==> src/rtl/wb_arb_pkg.sv <==
// Shared definitions for the two-master Wishbone arbiter and its ack watchdog.
package wb_arb_pkg;

  localparam int WDOG_W = 8;

  typedef enum logic [1:0] {
    ARB_IDLE = 2'd0,
    ARB_GNT0 = 2'd1,
    ARB_GNT1 = 2'd2
  } arb_state_e;

endpackage

==> src/rtl/wb_ack_watchdog.sv <==
// Counts un-acked cycles of a Wishbone transfer and flags expiry at TIMEOUT.
module wb_ack_watchdog
  import wb_arb_pkg::*;
#(
  parameter int TIMEOUT = 15
) (
  input  logic clk,
  input  logic reset,
  input  logic en,
  input  logic ack,
  input  logic clr,
  output logic expire
);

  localparam logic [WDOG_W-1:0] LIMIT = WDOG_W'(TIMEOUT);

  logic [WDOG_W-1:0] wdog_q;
  logic [WDOG_W-1:0] wdog_d;

  // Saturates at LIMIT; an ack on the limit cycle clears instead of expiring.
  always_comb begin
    wdog_d = wdog_q;
    if (clr || ack) begin
      wdog_d = '0;
    end else if (en && (wdog_q != LIMIT)) begin
      wdog_d = wdog_q + 1'b1;
    end
  end

  always_ff @(posedge clk or negedge reset) begin
    if (!reset) begin
      wdog_q <= '0;
    end else begin
      wdog_q <= wdog_d;
    end
  end

  assign expire = (wdog_q == LIMIT) && !ack;

endmodule

==> src/rtl/wb_arbiter_2m.sv <==
// Round-robin arbiter sharing one Wishbone slave between two masters,
// holding each grant for the whole bus cycle, with an ack timeout.
module wb_arbiter_2m
  import wb_arb_pkg::*;
#(
  parameter int ADDR_WIDTH = 5,
  parameter int DATA_WIDTH = 16,
  parameter int TIMEOUT    = 15
) (
  input  logic                  clk,
  input  logic                  reset,
  input  logic                  m0_cycle,
  input  logic                  m0_write,
  input  logic [ADDR_WIDTH-1:0] m0_address,
  input  logic [DATA_WIDTH-1:0] m0_writedata,
  output logic [DATA_WIDTH-1:0] m0_readdata,
  output logic                  m0_ack,
  output logic                  m0_err,
  input  logic                  m1_cycle,
  input  logic                  m1_write,
  input  logic [ADDR_WIDTH-1:0] m1_address,
  input  logic [DATA_WIDTH-1:0] m1_writedata,
  output logic [DATA_WIDTH-1:0] m1_readdata,
  output logic                  m1_ack,
  output logic                  m1_err,
  output logic                  wbs_cycle,
  output logic                  wbs_write,
  output logic [ADDR_WIDTH-1:0] wbs_address,
  output logic [DATA_WIDTH-1:0] wbs_writedata,
  input  logic [DATA_WIDTH-1:0] wbs_readdata,
  input  logic                  wbs_ack,
  output logic [1:0]            grant
);

  arb_state_e state_q;
  arb_state_e state_d;
  logic       last_q;
  logic       last_d;
  logic       leave;
  logic       expire;
  logic       own_cycle;
  logic       err;

  always_ff @(posedge clk or negedge reset) begin
    if (!reset) begin
      state_q <= ARB_IDLE;
      last_q  <= 1'b1;
    end else begin
      state_q <= state_d;
      last_q  <= last_d;
    end
  end

  // Every release passes through IDLE so the slave always sees a cycle boundary.
  always_comb begin
    state_d = state_q;
    last_d  = last_q;
    leave   = 1'b0;
    case (state_q)
      ARB_IDLE: begin
        if (m0_cycle && m1_cycle) begin
          state_d = last_q ? ARB_GNT0 : ARB_GNT1;
        end else if (m0_cycle) begin
          state_d = ARB_GNT0;
        end else if (m1_cycle) begin
          state_d = ARB_GNT1;
        end
      end
      ARB_GNT0: begin
        if (!m0_cycle || expire) begin
          state_d = ARB_IDLE;
          last_d  = 1'b0;
          leave   = 1'b1;
        end
      end
      ARB_GNT1: begin
        if (!m1_cycle || expire) begin
          state_d = ARB_IDLE;
          last_d  = 1'b1;
          leave   = 1'b1;
        end
      end
      default: state_d = ARB_IDLE;
    endcase
  end

  always_comb begin
    own_cycle     = 1'b0;
    wbs_write     = 1'b0;
    wbs_address   = '0;
    wbs_writedata = '0;
    case (state_q)
      ARB_GNT0: begin
        own_cycle     = m0_cycle;
        wbs_write     = m0_write;
        wbs_address   = m0_address;
        wbs_writedata = m0_writedata;
      end
      ARB_GNT1: begin
        own_cycle     = m1_cycle;
        wbs_write     = m1_write;
        wbs_address   = m1_address;
        wbs_writedata = m1_writedata;
      end
      default: ;
    endcase
  end

  wb_ack_watchdog #(
    .TIMEOUT (TIMEOUT)
  ) u_wdog (
    .clk    (clk),
    .reset  (reset),
    .en     (wbs_cycle),
    .ack    (wbs_ack),
    .clr    (leave),
    .expire (expire)
  );

  // The error cycle drops wbs_cycle so the slave abandons the hung transfer.
  assign wbs_cycle = own_cycle && !expire;
  assign err       = own_cycle && expire;
  assign grant     = {state_q == ARB_GNT1, state_q == ARB_GNT0};

  assign m0_ack      = grant[0] && wbs_ack;
  assign m0_err      = grant[0] && err;
  assign m0_readdata = grant[0] ? wbs_readdata : '0;
  assign m1_ack      = grant[1] && wbs_ack;
  assign m1_err      = grant[1] && err;
  assign m1_readdata = grant[1] ? wbs_readdata : '0;

endmodule

==> config.mk <==
export PLATFORM = ihp-sg13g2
export DESIGN_NAME = wb_arbiter_2m
export DESIGN_NICKNAME = d
export VERILOG_FILES = /design/src/rtl/wb_arb_pkg.sv /design/src/rtl/wb_ack_watchdog.sv /design/src/rtl/wb_arbiter_2m.sv
export SDC_FILE = /design/constraint.sdc
export NUM_CORES = 1
export LEC_CHECK = 0
export BUFFER_PORTS_ARGS = -buffer_cell sg13g2_buf_2
export CORE_UTILIZATION = 39
export DETAILED_ROUTE_END_ITERATION = 8
export PLACE_DENSITY = 0.89
export SLEW_MARGIN = 10
export SYNTH_ARGS = -nofsm -noshare
export SYNTH_HDL_FRONTEND = slang
export SYNTH_HIERARCHICAL = 1
export SYNTH_SLANG_ARGS = --single-unit
==> constraint.sdc <==
create_clock -name clk -period 1.8 [get_ports clk]
set_clock_uncertainty 0.1 [all_clocks]
set_input_delay 0.09 -clock clk [delete_from_list [all_inputs] [get_ports clk]]
set_output_delay 0.09 -clock clk [all_outputs]
set_load 0.02 [all_outputs]
==> key figures, run 1 <==
Die
  – Row Count: 18
  – # Taps: 0
  – Die height: 107.0 um
  – Starting Density: 41.50%
  – Die width: 107.0 um
  – DIE AREA: 11,440 sq um
  – Core area: 4866 sq um
  – IO Pins: 126

Global routing
  – Total gr overflow: 0
  – First-pass GRT wire length: 9813 um
  – Largest net degree at the start of global routing: 9
  – Tot GR Track Use: 7.708%
  – Initial antenna violation count: 0
  – Number of global-route vias before repair: 1,512

Synth
  – Yosys Warn Count: 4
  – Yosys cell types: 27
  – Mapped Cells: 159
  – Yosys top cell area share: 26.70%
  – Simple-gate share of the synthesized area: 33.44%
  – Cell accounting for the most synthesized area: dfrbpq_1
  – Net count after synthesis: 224
  – Mux cell area share after synthesis: 0.8989%
  – Average size of a mapped cell: 12.70 sq um
  – FF+latch count, synth: 11
  – Largest family of logic cells by synthesized area: simple AND/OR/NAND/NOR gates
  – XOR/XNOR Fraction of Synth Area: 0%
  – Post-synthesis sequential area ratio: 26.70%
  – Complex-gate fraction of the synthesized area: 20.81%
  – Synth Cell Area: 2019 sq um
  – Synth top area cells: dfrbpq_1, and2_1, a22oi_1

Pwr
  – VDD IR max: 0.002998 V
  – Clock power frac: 11.4%
  – Power Dens Cells: 329.8 nW/um^2
  – Switch Pwr: 0.0003748 W
  – Switching Share: 36.37%
  – Internal: 0.0006556 W
  – Sequential share of power: 36.8%
  – Comb pwr share: 51.8%
  – Leakage Power: 132.2 nW

Timing
  – Max-fanout violation count: 0
  – Final min period: 1.616 ns
  – FMAX: 619.0 MHz
  – Worst slew pin tran: 0.2759 ns
  – Slew HR: 88.99%
  – Unrepaired setup endpoints after global routing: no
  – Fin. Hold Viols: 0
  – Final setup fails: 0
  – Final worst-path cycle share: 89.75%
  – Final Max Slew Viols: 0
  – Setup TNS: 0 ns

Route
  – Avg Vias per Cell: 5.207
  – Antenna Nets Post-Route: 0
  – Initial DRC Count: 47
  – Via count: 1,531
  – Drt wl/cell: 23.33 um
  – Post-route DRC: 0
  – Wirelength, routed: 6858 um
  – TritonRoute pass-1 iters: 4

Place
  – Port Buffers: 125
  – DP HPWL: 6068 um
  – Placed cell count: 288
  – Final GP Congestion: 0.5844

Setup path
  – R2R Setup Slk: 0.21 ns
  – Instance count on the critical path: 8
  – Crit path launch type: primary input
  – CP endpoint kind: flop
  – CP required: 1.76 ns
  – WP data arrival: 1.57 ns
  – Slowest Stage Delay on Critical Path: 0.35 ns
  – Cell family with most CP delay: simple AND/OR/NAND/NOR gates
  – Worst r2r path cells: 6
  – FF-to-FF Start: u_wdog/wdog_q[4]$_DFFE_PN0P_
  – Max Fanout on Critical Path: 6
  – Bufs and invs on worst path: 2
  – Critical-path cell list: dlygate4sd3_1 > buf_2 > nor2b_1 > a22oi_1 > nor2_1 > nand3_1 > nor3_2 > mux2_1
  – Critical-path top delay cell: dlygate4sd3_1
  – Critical path class: primary input to flop
  – Reg2reg end: state_q[1]$_DFFE_PN0P_

Clock network
  – CTS tree: done
  – Clk slew on worst S/H paths: 0.04 ns
  – CTS buffer count: 3
  – Root buffer cell: buf_4
  – CTS Sinks: 11
  – H-tree levels: 1
  – CTS Buffer Depth: 2
  – Post-CTS Setup Bufs: 0
  – Skew-Pair Late Insertion Delay: 0.17 ns

Finish
  – Post-layout util: 64.21%
  – Area Overhead vs Synth: 54.72%
  – Commonest non-fill, non-tap cell in the layout: buf_2
  – Layout Nets: 360
  – Layout cell share with drive strength beyond 1: 45.58%
  – Antenna cells: 0
  – Final Instance Count excl. Fillers: 294
  – # fillers: 265
  – Most frequent cells in the layout: buf_2, and2_1, inv_1

Run
  – Max-cap check violation count: 0

Run status
  – Status: finished, final reports clean

Hold path
  – Min-Delay Path Class: primary input to async pin
==> flip-flops by register name (all words and copies together), names as in the netlist <==
name / flops
last_q: 1
state_q: 2
u_wdog/wdog_q: 8
==> through the flow <==
step	hold slack, ns	area [sq um]	worst slack, ns	total power (W)
finish	0.007543	3124	0.1845	0.001031
global route	0.002986	3124	0.08028	0.001094
CTS	0.002973	3117	0.1362	0.001036
detailed placement	0.1658	3035	0.2791	0.0009114
global placement	0.1587	3035	0.3193	0.0009023
floorplan	0.07115	2019	0.2283	0.0007466
==> power by group through the flow <==
stage / clock, W / combinational [W] / sequential, W
final: 0.000118 / 0.000534 / 0.000379
after detailed placement: 0 / 0.000529 / 0.000383
after global routing: 0.000131 / 0.000582 / 0.000381
after floorplan: 0 / 0.000368 / 0.000378
after CTS: 0.000120 / 0.000537 / 0.000379
after global placement: 0 / 0.000520 / 0.000382
==> worst max-delay path by stage <==
stage,endpoint,start,slack [ns]
floorplan,u_wdog/wdog_q[7]$_DFFE_PN0P_,u_wdog/wdog_q[4]$_DFFE_PN0P_,0.23
global placement,u_wdog/wdog_q[7]$_DFFE_PN0P_,u_wdog/wdog_q[4]$_DFFE_PN0P_,0.32
detailed placement,u_wdog/wdog_q[7]$_DFFE_PN0P_,u_wdog/wdog_q[4]$_DFFE_PN0P_,0.28
CTS,state_q[1]$_DFFE_PN0P_,u_wdog/wdog_q[4]$_DFFE_PN0P_,0.14
global route,state_q[1]$_DFFE_PN0P_,u_wdog/wdog_q[4]$_DFFE_PN0P_,0.08
finish,u_wdog/wdog_q[7]$_DFFE_PN0P_,m0_cycle,0.18
==> kinds of logic after synthesis <==
group	Yosys count
AOI/OAI and AO/OA	41
buffers and inverters	36
DFF	11
muxes	1
and+or+nand+nor	70
==> metal layers <==
| metal | wire [um] | track usage [%] | vias up | share of wire (%) |
|---|---|---|---|---|
| Metal2 | 3414 | 19.06 | 684 | 50 |
| Metal3 | 3289 | 12.54 | 35 | 48 |
| Metal5 | 0 | 0 | - | 0 |
| Metal1 | - | - | 812 | - |
| Metal4 | 154 | 0 | 0 | 2.2 |
==> cell type report <==
type	count	area, sq um	area share (%)
Clock buffer	3	43.55	1.394
Clock inverter	1	5.443	0.1742
Inverter	26	147.0	4.704
Multi-Input combinational cell	112	1121	35.89
Sequential cell	11	538.9	17.25
Timing Repair Buffer	141	1268	40.59
==> timing repair <==
action / in CTS / in global routing
gates resized for setup: 0 / 1
hold endpoints to repair: 1 / 0
hold buffers: 2 / 0
setup endpoints to repair: 0 / 1
==> synthesized netlist by cell type, drive strengths merged <==
master	instances
mux2	1
or4	1
nor3	3
nand2	4
dfrbpq	11
a221oi	1
a21oi	7
nand2b	2
a22oi	24
nand3b	1
o21ai	9
nor2	5
inv	26
and3	3
and2	38
nor2b	5
buf	10
nor4	1
nand3	3
or3	1
or2	1
nand4	2
Power figures use the tool's default switching activity.
==> inputs of run 2 (changes only) <==
==> constraint.sdc (replaced) <==
create_clock -name clk -period 1.8 [get_ports clk]
set_clock_uncertainty 0.1 [all_clocks]
set_input_delay 0.36 -clock clk [delete_from_list [all_inputs] [get_ports clk]]
set_output_delay 0.36 -clock clk [all_outputs]
set_load 0.02 [all_outputs]
==> key figures, run 2 (synthesized netlist as in run 1, its figures left out) <==
Timing
  – Final Max Slew Viols: 0 (unchanged)
  – FMAX: 606.8 MHz (-2.0%)
  – Worst slew pin tran: 0.2501 ns (-0.02587 ns)
  – Unrepaired setup endpoints after global routing: no
  – Slew HR: 90.03% (+1.0 points)
  – Max-fanout violation count: 0 (unchanged)
  – Final worst-path cycle share: 91.55% (+1.8 points)
  – Fin. Hold Viols: 0 (unchanged)
  – Final worst setup slack: 0.1520 ns (-0.03244 ns)
  – Setup TNS: 0 ns (unchanged)
  – Final setup fails: 0 (unchanged)
  – Final min period: 1.648 ns (+0.03244 ns)

Route
  – Via count: 1,548 (+1.1%)
  – DR top layer: Metal4
  – Wirelength, routed: 6888 um (+0.44%)
  – TritonRoute pass-1 iters: 4 (unchanged)
  – Wire length on Metal3: 3236 um (-1.6%)
  – Metal4 routed WL: 83 um (-46%)
  – Post-route DRC: 0 (unchanged)
  – Antenna Nets Post-Route: 0 (unchanged)
  – Avg Vias per Cell: 5.230 (+0.43%)
  – Drt wl/cell: 23.27 um (-0.24%)
  – Metal2 WL: 3569 um (+4.5%)
  – Initial DRC Count: 88 (+87%)

Setup path
  – Crit path launch type: flop
  – WP data arrival: 1.19 ns (-0.38 ns)
  – CP dominant cell by count: buf_1
  – Critical-path cell list: nand2b_2 > inv_4 > buf_1 > buf_1 > a22oi_1 > inv_1 > buf_2
  – Slowest Stage Delay on Critical Path: 0.22 ns (-0.13 ns)
  – Critical path class: flop to primary output
  – CP required: 1.34 ns (-0.42 ns)
  – Critical-path top delay cell: dfrbpq_1
  – Max Fanout on Critical Path: 8 (+2)
  – CP endpoint kind: primary output

Die
  – # Taps: 0 (unchanged)
  – Starting Density: 41.50% (unchanged)
  – DIE AREA: 11,440 sq um (unchanged)
  – IO Pins: 126 (unchanged)
  – Die height: 107.0 um (unchanged)
  – Core area: 4866 sq um (unchanged)
  – Row Count: 18 (unchanged)
  – Die width: 107.0 um (unchanged)

Clock network
  – Root buffer cell: buf_4
  – CTS tree: done
  – Clk slew on worst S/H paths: 0.04 ns (about the same)
  – Skew-Pair Late Insertion Delay: 0.17 ns (about the same)
  – H-tree levels: 1 (unchanged)
  – Cts hold-fix bufs: 0 (-2)
  – CTS buffer count: 3 (unchanged)
  – CTS Buffer Depth: 2 (unchanged)
  – CTS Sinks: 11 (unchanged)

Global routing
  – First-pass GRT wire length: 9878 um (+0.66%)
  – Total gr overflow: 0 (unchanged)
  – Tot GR Track Use: 7.792% (+0.084 points)
  – Largest net degree at the start of global routing: 9 (unchanged)
  – Number of global-route vias before repair: 1,548 (+2.4%)
  – Initial antenna violation count: 0 (unchanged)

Place
  – Final GP Congestion: 0.5860 (+0.27%)
  – Port Buffers: 125 (unchanged)
  – DP HPWL: 5980 um (-1.5%)
  – Pre-CTS WS: 0.2466 ns (-0.03253 ns)
  – Placed cell count: 292 (+1.4%)

Finish
  – Register name with the most flops: u_wdog/wdog_q
  – Final Instance Count excl. Fillers: 296 (+0.68%)
  – Antenna cells: 0 (unchanged)
  – Layout cell share with drive strength beyond 1: 45.61% (about the same)
  – Commonest non-fill, non-tap cell in the layout: buf_2
  – Area Overhead vs Synth: 54.63% (about the same)
  – Number of flip-flops under the largest register name: 8 (unchanged)
  – Layout Nets: 362 (+0.56%)
  – Regs by FF count: u_wdog/wdog_q x8, state_q x2, last_q x1
  – Most frequent cells in the layout: buf_2, and2_1, inv_1

Run
  – Max-cap check violation count: 0 (unchanged)

Pwr
  – Power Dens Cells: 329.0 nW/um^2 (-0.26%)
  – VDD IR max: 0.002375 V (-21%)
  – Leakage Power: 132.7 nW (+0.39%)

Run status
  – Status: finished, final reports clean

Hold path
  – Min-Delay Path Class: flop to flop
-- run 2: changes by cell type in the layout (fill, tap and decap cells not counted) --
cell,delta
buf_2,+1
buf_1,+3
dlygate4sd3_1,-2
-- run 2: worst paths after layout --
path | from | endpoint | slack, ns | cells past startpoint
worst max-delay path | state_q[0]$_DFFE_PN0P_ | wbs_writedata[1] | 0.15 | 7
worst min-delay path | last_q$_DFFE_PN1P_ | last_q$_DFFE_PN1P_ | 0.23 | 2
worst max register to register | u_wdog/wdog_q[4]$_DFFE_PN0P_ | u_wdog/wdog_q[7]$_DFFE_PN0P_ | 0.33 | 8
worst min register to register | last_q$_DFFE_PN1P_ | last_q$_DFFE_PN1P_ | 0.23 | 2
max in group asynchronous | reset | state_q[1]$_DFFE_PN0P_ | 1.05 | 2
min in group asynchronous | reset | u_wdog/wdog_q[4]$_DFFE_PN0P_ | 0.28 | 1
-- run 2: cell type report --
| type | count | area [sq um] |
|---|---|---|
| multi-input cells | 112 | 1121 |
| clock buffers | 3 | 43.55 |
| inverters | 26 | 147.0 |
| fillers | 258 | 1744 |
| repair buffers | 143 | 1266 |
| clock inverters | 1 | 5.443 |
| flip-flops and latches | 11 | 538.9 |
-- run 2: per-stage QoR --
stage	utilization, %	hold WS (ns)	power (W)	area, sq um
after CTS	63.98	0.2244	0.001030	3114
after floorplan	-	0.1823	0.0007466	2019
final	64.17	0.2250	0.001027	3123
after global routing	64.17	0.2505	0.001092	3123
after global placement	62.98	0.2177	0.0009085	3065
after detailed placement	62.98	0.2134	0.0009162	3065
-- run 2: timing repair --
action | 4_1_cts | 5_1_grt
gates resized for setup | 0 | 2
setup endpoints to repair | 0 | 6
setup buffers | 0 | 0
-- run 2: power by group --
part,internal (W),switching (W),total [W]
combinational,0.000229,0.000305,0.000534
sequential,0.000362,0.0000178,0.000380
clock,0.0000629,0.0000502,0.000113
-- run 2: metal layers --
layer | up-vias | global-route usage, %
Metal5 | - | 0
Metal4 | 0 | 0
Metal3 | 18 | 12.58
Metal2 | 711 | 19.40
Metal1 | 819 | -
-- run 2: critical path: cells and delay by family (launching register included) --
| kind | cells | cell delay, ns |
|---|---|---|
| AOI/OAI and AO/OA | 1 | 0.11 |
| buffers and inverters | 5 | 0.53 |
| DFF | 1 | 0.22 |
| and+or+nand+nor | 1 | 0.16 |
==> inputs of run 3 (changes only) <==
ABC_AREA = 1   (was unset)
CORE_UTILIZATION = 40   (was 39)
==> key figures, run 3 <==
Setup path
  – Cell family with most CP delay: buffers and inverters
  – Critical-path top delay cell: dfrbpq_1
  – Critical path class: flop to primary output
  – Worst r2r path cells: 13 (+5)
  – Crit path launch type: flop
  – CP required: 1.34 ns (about the same)
  – Max Fanout on Critical Path: 7 (-1)
  – Reg2reg end: u_wdog/wdog_q[5]$_DFFE_PN0P_
  – Slowest Stage Delay on Critical Path: 0.23 ns (about the same)
  – Bufs and invs on worst path: 5 (unchanged)
  – R2R Setup Slk: 0.41 ns (+0.08 ns)
  – WP data arrival: 1.15 ns (-0.04 ns)
  – CP endpoint kind: primary output
  – FF-to-FF Start: u_wdog/wdog_q[4]$_DFFE_PN0P_
  – Critical-path cell list: inv_2 > nor2_2 > inv_2 > buf_1 > buf_1 > o21ai_1 > buf_2
  – Critical path launch point: state_q[0]$_DFFE_PN0P_

Finish
  – Layout Nets: 417 (+15%)
  – Most frequent cells in the layout: buf_2, inv_1, nand2_1
  – Regs by FF count: u_wdog/wdog_q x8, state_q x2, last_q x1
  – Number of flip-flops under the largest register name: 8 (unchanged)
  – Antenna cells: 0 (unchanged)
  – Commonest non-fill, non-tap cell in the layout: buf_2
  – Fin area: 3300 sq um (+5.7%)
  – Layout cell share with drive strength beyond 1: 41.03% (-4.6 points)
  – Area Overhead vs Synth: 54.41%
  – Register name with the most flops: u_wdog/wdog_q

Clock network
  – CTS Sinks: 11 (unchanged)
  – Post-CTS Setup Bufs: 0 (unchanged)
  – Skew-Pair Late Insertion Delay: 0.17 ns (about the same)
  – Root buffer cell: buf_4
  – Cts hold-fix bufs: 0 (unchanged)
  – CTS tree: done
  – CTS buffer count: 3 (unchanged)
  – H-tree levels: 1 (unchanged)
  – Clk slew on worst S/H paths: 0.04 ns (about the same)
  – CTS-repair resized insts: 0 (unchanged)
  – CTS Buffer Depth: 2 (unchanged)

Timing
  – Slew HR: 91.37% (+1.3 points)
  – Setup TNS: 0 ns (unchanged)
  – Final Max Slew Viols: 0 (unchanged)
  – Final worst-path cycle share: 89.66% (-1.9 points)
  – Final min period: 1.614 ns (-0.03413 ns)
  – Worst slew pin tran: 0.2165 ns (-0.03357 ns)
  – Unrepaired setup endpoints after global routing: no
  – FMAX: 619.6 MHz (+2.1%)
  – Max-fanout violation count: 0 (unchanged)
  – Final setup fails: 0 (unchanged)
  – Fin. Hold Viols: 0 (unchanged)

Route
  – TritonRoute pass-1 iters: 4 (unchanged)
  – Avg Vias per Cell: 4.746 (-9.2%)
  – Antenna Nets Post-Route: 0 (unchanged)
  – Via count: 1,666 (+7.6%)
  – Post-route DRC: 0 (unchanged)
  – Wirelength, routed: 7389 um (+7.3%)
  – Drt wl/cell: 21.05 um (-9.5%)
  – Initial DRC Count: 97 (+10%)

Synth
  – Average size of a mapped cell: 9.850 sq um (-22%)
  – XOR/XNOR Fraction of Synth Area: 0% (unchanged)
  – FF+latch count, synth: 11 (unchanged)
  – Mux cell area share after synthesis: 0% (-0.90 points)
  – Synth top area cells: dfrbpq_1, nand2_1, nor2_1
  – Complex-gate fraction of the synthesized area: 13.84% (-7.0 points)
  – Mapped Cells: 217 (+36%)
  – Main synth FF type: dfrbpq_1
  – Yosys top cell area share: 25.21% (-1.5 points)
  – Cell accounting for the most synthesized area: dfrbpq_1
  – Yosys cell types: 20 (-26%)
  – Yosys Warn Count: 4 (unchanged)
  – Net count after synthesis: 282 (+26%)
  – Post-synthesis sequential area ratio: 25.21% (-1.5 points)
  – Count leader, synth: inv_1
  – Simple-gate share of the synthesized area: 40.66% (+7.2 points)
  – Largest family of logic cells by synthesized area: simple AND/OR/NAND/NOR gates
  – Synth Cell Area: 2137 sq um (+5.8%)
  – List of most frequent post-synthesis cells: inv_1, nand2_1, nor2_1, o21ai_1, dfrbpq_1

Die
  – Starting Density: 43.34% (+1.8 points)
  – Die height: 108.1 um (+1.1%)
  – Row Count: 18 (unchanged)
  – # Taps: 0 (unchanged)
  – Die width: 108.1 um (+1.1%)
  – DIE AREA: 11,690 sq um (+2.1%)
  – IO Pins: 126 (unchanged)
  – Core area: 4932 sq um (+1.3%)

Run
  – Max-cap check violation count: 0 (unchanged)

Pwr
  – Power Dens Cells: 473.7 nW/um^2 (+44%)
  – VDD IR max: 0.006130 V (+160%)
  – Pwr Total: 0.001563 W (+52%)
  – Leakage Power: 120.3 nW (-9.4%)

Global routing
  – Initial antenna violation count: 0 (unchanged)
  – Tot GR Track Use: 8.485% (+0.69 points)
  – First-pass GRT wire length: 11,120 um (+13%)
  – Total gr overflow: 0 (unchanged)
  – Number of global-route vias before repair: 1,606 (+3.7%)
  – Largest net degree at the start of global routing: 9 (unchanged)

Run status
  – Status: finished, final reports clean

Place
  – Cell Area, Placed: 3251 sq um (+6.1%)
  – DP HPWL: 6612 um (+11%)
  – Final GP Congestion: 0.6127 (+4.6%)
  – Port Buffers: 125 (unchanged)

Hold path
  – Hold EP: u_wdog/wdog_q[1]$_DFFE_PN0P_
  – WHS Path Cells: 2 (unchanged)
  – Hold path start: u_wdog/wdog_q[1]$_DFFE_PN0P_
  – Min-Delay Path Class: flop to flop
## run 3: cell types whose count changed after synthesis, moves of 15 or more
cell and change:
nand2_1 +40, nor2_1 +37, o21ai_1 +15, inv_1 +27, a22oi_1 -24, and2_1 -37
## run 3: cell type report
cell class / instances / area, sq um
Clock buffer: 3 / 43.55
Clock inverter: 1 / 5.443
Fill cell: 286 / 1631
Inverter: 56 / 319.3
Multi-Input combinational cell: 142 / 1165
Sequential cell: 11 / 538.9
Timing Repair Buffer: 138 / 1228
## run 3: power breakdown
group	switching [W]	total, W	internal, W
logic	0.000665	0.00103	0.000370
clock network	0.0000540	0.000117	0.0000629
registers	0.0000265	0.000412	0.000385
total	0.000745	0.00156	0.000818
## run 3: worst max path at each step
stage | to | cells after the start
3_3_place_gp | wbs_writedata[15] | 7
6_report | wbs_writedata[1] | 7
3_5_place_dp | u_wdog/wdog_q[5]$_DFFE_PN0P_ | 11
2_1_floorplan | u_wdog/wdog_q[5]$_DFFE_PN0P_ | 10
4_1_cts | wbs_writedata[1] | 7
5_1_grt | wbs_writedata[6] | 7
## run 3: tightest hold or removal path, stage by stage (launching register included)
cell      delay (ns)
dfrbpq_1        0.19
inv_1           0.04
a21oi_1         0.05
## run 3: layer usage
layer   global-route usage [%]  vias to the layer above  routed length, um
Metal5                       0                        -                  0
Metal4                       0                        0                 69
Metal3                   13.11                       24               3248
Metal2                   21.98                      733               4071
Metal1                       -                      909                  -
## run 3: kinds of logic (layout without fill, tap and decap cells)
logic type	count (synthesis)	in the layout
simple gates	110	110
buf+inv	64	198
compound gates	32	32
flops	11	11
## run 3: per-stage QoR
step                setup slack, ns  hold slack (ns)  std cells  util [%]
floorplan                    0.4948           0.1696        217         -
global placement             0.4053           0.1865        347     65.93
detailed placement           0.3481           0.1986        347     65.93
CTS                          0.1792           0.2157        351     66.92
global route                0.07075           0.2303        351     66.92
finish                       0.1862           0.2098        351     66.92
